===== src/rtl/uart_frame_seq.sv =====
// uart_frame_seq: bit-slot sequencer for a multi-character UART transmit frame, rts-gated at character boundaries.
module uart_frame_seq #(
   parameter int DATA_BITS = 8,
   parameter int CHARS     = 5,
   parameter int STOP_BITS = 1
) (
   input  logic       clk,
   input  logic       rst,
   input  logic       tick,
   input  logic       start,
   input  logic       par_en,
   input  logic       rts,
   output logic       busy,
   output logic [1:0] phase,
   output logic [3:0] bit_idx,
   output logic [3:0] char_idx,
   output logic [7:0] cout,
   output logic       last_bit,
   output logic       frame_done
);
   typedef enum logic [2:0] {IDLE, START, DATA, PARITY, STOP, HOLD} state_t;
   state_t state, state_n;
   logic req, req_n, par_q, par_n, done_n, last_n;
   logic [3:0] bit_n, char_n;
   logic [7:0] cout_n;
   logic [1:0] phase_n;
   logic last_char, last_stop, last_data;
   assign last_char = char_idx == 4'(CHARS - 1);
   assign last_stop = bit_idx == 4'(STOP_BITS - 1);
   assign last_data = bit_idx == 4'(DATA_BITS - 1);
   always_comb begin
      state_n = state;
      req_n = req;
      par_n = par_q;
      bit_n = bit_idx;
      char_n = char_idx;
      cout_n = cout;
      done_n = 1'b0;
      case (state)
         IDLE: begin
            req_n = req | start;
            if ((req | start) && tick && rts) begin
               state_n = START;
               req_n = 1'b0;
               par_n = par_en;
               bit_n = '0;
               char_n = '0;
               cout_n = '0;
            end
         end
         START: if (tick) begin
            state_n = DATA;
            bit_n = '0;
            cout_n = cout + 8'd1;
         end
         DATA: if (tick) begin
            state_n = last_data ? (par_q ? PARITY : STOP) : DATA;
            bit_n = last_data ? 4'd0 : bit_idx + 4'd1;
            cout_n = cout + 8'd1;
         end
         PARITY: if (tick) begin
            state_n = STOP;
            bit_n = '0;
            cout_n = cout + 8'd1;
         end
         STOP: if (tick) begin
            bit_n = last_stop ? 4'd0 : bit_idx + 4'd1;
            cout_n = cout + 8'd1;
            if (last_stop && last_char) begin
               state_n = IDLE;
               char_n = '0;
               cout_n = '0;
               done_n = 1'b1;
            end else if (last_stop) begin
               state_n = rts ? START : HOLD;
               char_n = char_idx + 4'd1;
            end
         end
         HOLD: if (tick && rts) state_n = START;
         default: state_n = IDLE;
      endcase
      phase_n = state_n == DATA ? 2'd1 : state_n == PARITY ? 2'd2 : state_n == STOP ? 2'd3 : 2'd0;
      last_n = state_n == STOP && bit_n == 4'(STOP_BITS - 1) && char_n == 4'(CHARS - 1);
   end
   always_ff @(posedge clk) begin
      if (!rst) begin
         state <= IDLE;
         req <= 1'b0;
         par_q <= 1'b0;
         bit_idx <= '0;
         char_idx <= '0;
         cout <= '0;
         busy <= 1'b0;
         phase <= '0;
         last_bit <= 1'b0;
         frame_done <= 1'b0;
      end else begin
         state <= state_n;
         req <= req_n;
         par_q <= par_n;
         bit_idx <= bit_n;
         char_idx <= char_n;
         cout <= cout_n;
         busy <= state_n != IDLE;
         phase <= phase_n;
         last_bit <= last_n;
         frame_done <= done_n;
      end
   end
endmodule

===== config.mk =====
export PLATFORM = ihp-sg13g2
export DESIGN_NAME = uart_frame_seq
export DESIGN_NICKNAME = d
export VERILOG_FILES = /design/src/rtl/uart_frame_seq.sv
export SDC_FILE = /design/constraint.sdc
export NUM_CORES = 1
export LEC_CHECK = 0
export BUFFER_PORTS_ARGS = -buffer_cell sg13g2_buf_1
export CORE_ASPECT_RATIO = 0.7
export CORE_UTILIZATION = 45
export CTS_CLUSTER_SIZE = 5
export DETAILED_ROUTE_END_ITERATION = 12
export PLACE_DENSITY = 0.72
export SLEW_MARGIN = 20
export SYNTH_ARGS = -nofsm -noshare
export SYNTH_HDL_FRONTEND = slang
export SYNTH_SLANG_ARGS = --single-unit

===== constraint.sdc =====
create_clock -name clk -period 2.85 [get_ports clk]
set_clock_uncertainty 0.15 [all_clocks]
set_input_delay 0.57 -clock clk [delete_from_list [all_inputs] [get_ports clk]]
set_output_delay 0.57 -clock clk [all_outputs]
set_load 0.05 [all_outputs]

* Yosys cells after proc, flatten, opt, wreduce, memory -nomap -nowiden *
Cells that the tools add are included.
Widths: inputs -> output; s select.

operators by class
  add/subtract/negate cells = 3
  bitwise gates (word level) = 2
  muxes and demuxes = 34
  eq/ne operators = 14
  reduce and logical (&&, ||, !) cells = 17

operator list
  kind                 count
  $mux 4               10
  $mux 3               11
  $mux 8               4
  $pmux 8 s3           1
  $pmux 3 s6           1
  $pmux 4 s4           1
  $eq 3x2->1 const B   4
  $eq 4x3->1 const B   3
  $eq 3x3->1 const B   3
  $add 4x1->4 const B  2
  $add 8x1->8 const B  1
  $logic_not 4->1      2
  $pmux 4 s2           1
  $logic_and 1x1->1    6
  $reduce_bool 3->1    2
  $mux 2               2
  $ne 2x2->1 const B   2
  $reduce_and 4->1     1
  $reduce_or 2->1      2
  $eq 3x1->1 const B   1
  $logic_not 3->1      1
  $mux 1               3
  $reduce_and 3->1     1
  $reduce_or 3->1      1
  other kinds (4)      4

word-level totals
  output and inout port bits = 21
  logic and storage cells = 81
  bits in registers = 26
  bits of input ports = 6

* Logic depth before layout (Yosys ltp) *
Gate-level depths: netlist of run 1.

  word-level depth = 9
  depth in mapped cells = 8
  gate-level depth less buffers = 6

* Worst setup path after synthesis of run 1 *
OpenSTA, ideal clock, no wires.

  path type = input -> register
  start point = in tick
  end point = reg last_bit
  cell stages on the path = 7
  setup slack = 1.206 ns
  data required time = 2.563 ns
  library setup time = 0.137 ns
  data arrival time = 1.357 ns
  cells stage by stage = buf_8 nand2_1 nor3_1 mux2_1 o21ai_1 nand4_1 nor4_2

on the way
  longest elaborated chain between the ends = 7

ends and longest elaborated chain
  element                                               line  text
  from (decl)                                           9     input logic tick,
  $logic_and 1x1->1 (2 in series)                       42    if ((req | start) && tick && rts) begin
  $mux 3 / $mux 4 (equally long branches)               42
  $pmux 3 s6 / $pmux 4 s4 (equally long branches)       39    case (state)
  $eq 3x3->1 / $logic_not 4->1 (equally long branches)  83    last_n = state_n == STOP && bit_n == 4'(STOP_BITS - 1) && char_n == 4'(CHARS - 1);
  $logic_and 1x1->1                                     83
  $logic_and 1x1->1 *                                   83
  to (signal assigned)                                  106   last_bit <= last_n;
  to (decl)                                             18    output logic last_bit,

Mark *: on every way between the ends. The rest lies on a longest branch, timed or not.
A chain may end at the register's enable or synchronous reset.

* Final worst setup path of run 1 *
Ends and elaborated chain as after synthesis.

==> impl_metrics.yaml, run 1 <==
clocking:
  worstSkewPairLatency_ns: 0.19
  postCtsHoldBufs: 0
  cts-root-buf: "buf_4"
  tritoncts: "done"
  cts.reportedPaths.clkPinSlew_ns: 0.05
  ctsResizeCount: 0
  cts_sinks: 26
  cts_setup_buffers: 0
  numCtsBuffers: 5
  clock_path_buffers: 2
  htreeDepth: 2
worst_setup_path:
  endpoint_kind: "flip-flop"
  critPathKind: "in -> reg"
  critPathMaxFanout: 7
  critPathRequiredTime_ns: 2.75
  worstPathCellList: "buf_1, buf_1, nand2_2, nor2_1, o21ai_1, a221oi_1, nand4_1, nor4_2"
  cp-start-kind: "input port"
  max_stage_delay_ns: 0.24
  cp_common_cell: "buf_1"
  cp_top_family: "simple AND/OR/NAND/NOR gates"
  cp_slowest_cell: "a221oi_1"
  critPathBufInv: 2
  cp_data_arrival_time_ns: 1.78
placed_design:
  dp_hpwl_mm: 4.44
  gp_congestion: 0.489
  numPortBuffers: 26
  place_area_um2: 3270
power:
  leakagePower_nw: 185
  p_total_mw: 0.697
  p_per_area_nw_per_um2: 208
  vdd_drop_max_uv: 1610
timing:
  tightestPinTransition_ns: 0.409
  maxSlewHeadroom_pct: 83.7
  whs_ns: 0.151
  report.final.slew_viol_count: 0
  finalSetupTns_ns: 0
  drv_fanout: 0
  rsz0062_at_grt: "false"
  setup_violations: 0
  hold_viol: 0
  fmax_mhz: 530
  fin_crit_ns: 1.89
  fin_crit_sh_pct: 66.2
synth:
  yosysTopAreaCellShare_pct: 43.4
  yosysSeqAreaShare_pct: 43.4
  synth-seq-cells: 26
  synth_cell_types: 32
  syn_inst: 195
  synth_top_area_cell: "dfrbpq_1"
  avgSynthCellArea_um2: 15.0
  synth_ff_type: "dfrbpq_1"
  synthesis.area_um2: 2930
  synthTopCellsByArea: "dfrbpq_1, nor2_1, a21oi_1"
  synth_warnings: 1
floorplanning:
  taps: 0
  die_w_um: 132
  rows: 17
  initial_core_util_pct: 47.6
  die_area_um2: 13500
  fp.dieH_um: 103
  io_pins: 27
  core_um2: 6170
detailed_routing:
  drtIter0Drc: 131
  wl_metal2_mm: 2.75
  dr_wl_metal3_mm: 2.63
  via_per_inst: 5.81
  drc: 0
  wl_per_cell_um: 21.6
  ant_nets: 0
  metal4_length_um: 136
  totalWireLength_mm: 5.51
  vias: 1482
  drt_pass1_iterations: 4
worst_hold_path:
  hold_path.class: "reg -> reg"
status:
  status: "finished clean"
final_layout:
  fin_nets: 261
  stdcell_area_um2: 3360
  layout_commonest_cell: "buf_1"
  diodes: 0
  drive_above_1_share_pct: 4.71
  layout_common_cells: "buf_1, nor2_1, dfrbpq_1, tiehi, a21oi_1"
  syn_to_final_growth_pct: 14.5
grt:
  first_global_vias: 1464
  grt_use_total_pct: 5.95
  grt_max_degree: 9
  antenna_found_initial: 0
  overflow: 0
  grt_pass1_wl_mm: 9.11
flow_run:
  drv_cap: 0
==> metrics by stage <==
step	instances	utilization [%]	worst slack, ns
4_1_cts	255	54.4	1.02
2_1_floorplan	220	-	1.21
3_5_place_dp	248	53.1	0.817
6_report	255	54.4	0.964
5_1_grt	255	54.4	0.850
3_3_place_gp	248	53.1	0.887
==> cells in the mapped netlist (3+ instances only) <==
cell type	instances
xor2_1	6
buf_2	3
nor3_1	10
and2_1	9
nor2_1	26
nor2b_1	7
a22oi_1	3
buf_4	3
nand3_1	8
nand2_1	12
nand2b_1	3
or3_1	3
nor3_2	3
o21ai_1	14
xnor2_1	4
a21oi_1	15
nand4_1	8
inv_1	9
dfrbpq_1	26
mux2_1	3
==> worst paths after layout <==
| check | start | cells past startpoint | slack, ns | endpoint |
|---|---|---|---|---|
| setup / recovery | tick | 8 | 0.96 | last_bit |
| setup reg to reg | state[0] | 8 | 1.09 | last_bit |
| hold reg to reg | req | 2 | 0.15 | req |
| hold / removal | req | 2 | 0.15 | req |
==> layer usage <==
metal   share of wire (%)  track usage (%)
Metal2                 50             14.7
Metal3                 48             9.73
Metal4                2.5                0
Metal5                  0                0
==> worst min-delay path: cells and delay by family, from the launching register on <==
| kind | cells | cell delay, ns |
|---|---|---|
| flip-flops | 1 | 0.19 |
| AO/OA/AOI/OAI | 1 | 0.05 |
| AND/OR/NAND/NOR | 1 | 0.03 |
==> registers in the layout (all words and copies together), names as in the netlist <==
register    count
cout            8
bit_idx         4
char_idx        4
state           3
phase           2
busy            1
frame_done      1
last_bit        1
par_q           1
req             1
==> power by group <==
| group | internal (mW) | switching [mW] | total, mW |
|---|---|---|---|
| sequential | 0.500 | 0.00367 | 0.504 |
| combinational | 0.0157 | 0.0379 | 0.0536 |
| clock | 0.0669 | 0.0728 | 0.140 |
==> kinds of logic after synthesis <==
group                     Yosys count  synth area share [%]
buffers and inverters              18                  5.38
and+or+nand+nor                   101                  32.2
AOI/OAI and AO/OA                  36                  11.9
DFF                                26                  43.4
muxes                               3                  1.86
xor gates and xnor gates           10                  4.95
other                               1                 0.247
==> final cells by class <==
cell class | count | area [µm²]
Tie cell | 26 | 189
Clock inverter | 2 | 10.9
Fill cell | 362 | 2810
Multi-Input combinational cell | 150 | 1500
Inverter | 9 | 49.0
Sequential cell | 26 | 1270
Clock buffer | 5 | 72.6
Timing Repair Buffer | 37 | 269
Note: power is estimated with default switching activity, not from simulation.
==> run 2: changes to the inputs <==
==> constraint.sdc (replaced) <==
create_clock -name clk -period 1.9 [get_ports clk]
set_clock_uncertainty 0.15 [all_clocks]
set_input_delay 0.38 -clock clk [delete_from_list [all_inputs] [get_ports clk]]
set_output_delay 0.38 -clock clk [all_outputs]
set_load 0.05 [all_outputs]
==> impl_metrics.yaml, run 2 (same netlist as run 1, synthesis figures left out) <==
final_layout:
  reg.largest.list: "cout x8, bit_idx x4, char_idx x4"
  final_core_util_pct: 55.3
  largest_register_ffs: 8
  drive_above_1_share_pct: 4.58
  diodes: 0
  layout_common_cells: "buf_1, nor2_1, dfrbpq_1, tiehi, a21oi_1"
  stdcell_area_um2: 3410
  layout_commonest_cell: "buf_1"
  regMostFlops: "cout"
  syn_to_final_growth_pct: 16.2
  fin_nets: 268
timing:
  fin_crit_ns: 1.63
  maxSlewHeadroom_pct: 87.4
  layout_setup_ws_ns: 0.272
  tightestPinTransition_ns: 0.316
  drv_fanout: 0
  fmax_mhz: 614
  hold_viol: 0
  fin_crit_sh_pct: 85.7
  report.final.slew_viol_count: 0
  setup_violations: 0
  finalSetupTns_ns: 0
  rsz0062_at_grt: "false"
clocking:
  cts-root-buf: "buf_4"
  postCtsHoldBufs: 0
  tritoncts: "done"
  htreeDepth: 2
  numCtsBuffers: 5
  ctsResizeCount: 0
  cts_sinks: 26
  cts.reportedPaths.clkPinSlew_ns: 0.05
  cts_setup_buffers: 0
  clock_path_buffers: 2
  worstSkewPairLatency_ns: 0.20
placed_design:
  place_area_um2: 3330
  numPortBuffers: 26
  gp_congestion: 0.504
  dp_hpwl_mm: 4.45
  place_ws_ns: 0.114
detailed_routing:
  wl_per_cell_um: 21.3
  vias: 1497
  via_per_inst: 5.71
  metal4_length_um: 160
  totalWireLength_mm: 5.59
  drtIter0Drc: 184
  ant_nets: 0
  drc: 0
  drt_pass1_iterations: 4
  dr_wl_metal3_mm: 2.76
  wl_metal2_mm: 2.67
power:
  p_total_mw: 1.06
  leakagePower_nw: 181
  p_per_area_nw_per_um2: 311
  vdd_drop_max_uv: 2470
worst_setup_path:
  cp_slowest_cell: "dfrbpq_1"
  rr_worst_depth: 7
  critPathRequiredTime_ns: 1.81
  cp-start-kind: "flip-flop"
  critPathKind: "reg -> reg"
  endpoint_kind: "flip-flop"
  critPathMaxFanout: 8
  cp_data_arrival_time_ns: 1.54
  max_stage_delay_ns: 0.22
  worstPathCellList: "buf_1, xnor2_1, nor3_1, mux2_1, o21ai_1, nand4_1, nor4_2"
floorplanning:
  die_w_um: 132
  core_um2: 6170
  taps: 0
  fp.dieH_um: 103
  die_area_um2: 13500
  io_pins: 27
  initial_core_util_pct: 47.6
  rows: 17
grt:
  grt_use_total_pct: 6.05
  antenna_found_initial: 0
  grt_pass1_wl_mm: 9.08
  grt_max_degree: 9
  first_global_vias: 1505
  overflow: 0
flow_run:
  drv_cap: 0
worst_hold_path:
  hold_path.class: "reg -> reg"
  hold_depth: 2
status:
  status: "finished clean"
[run 2: worst paths after layout]
kind	startpoint	endpoint	slack [ns]
setup / recovery	state[2]	last_bit	0.27
hold / removal	req	req	0.17
setup reg to reg	state[2]	last_bit	0.27
hold reg to reg	req	req	0.17
[run 2: metrics by stage]
stage                     hold WS [ns]  std cells
final                            0.171        262
after global routing             0.187        262
after CTS                        0.166        262
after detailed placement         0.153        255
after global placement           0.131        255
after floorplan                  0.121        220
[run 2: power breakdown]
part | total [mW] | internal (mW) | switching [mW]
Sequential | 0.755 | 0.750 | 0.00585
Clock | 0.219 | 0.101 | 0.119
Combinational | 0.0851 | 0.0254 | 0.0597
[run 2: critical path, delay by kind of cell, from the launching register on]
kind | cells | cell delay (ns)
simple gates | 3 | 0.51
flops | 1 | 0.22
mux | 1 | 0.22
buf+inv | 1 | 0.20
xor+xnor | 1 | 0.13
compound gates | 1 | 0.06
[run 2: area by class of cell]
type                            instances  area [µm²]
Timing Repair Buffer                   44         319
Multi-Input combinational cell        150        1500
Sequential cell                        26        1270
Fill cell                             364        2760
Inverter                                9        49.0
Clock buffer                            5        72.6
Tie cell                               26         189
Clock inverter                          2        10.9
[run 2: metal layers]
layer	track usage, %	vias up	part of all wire (%)
Metal5	0	-	0
Metal4	0	0	2.9
Metal3	10.5	43	49
Metal2	14.1	650	48
Metal1	-	804	-
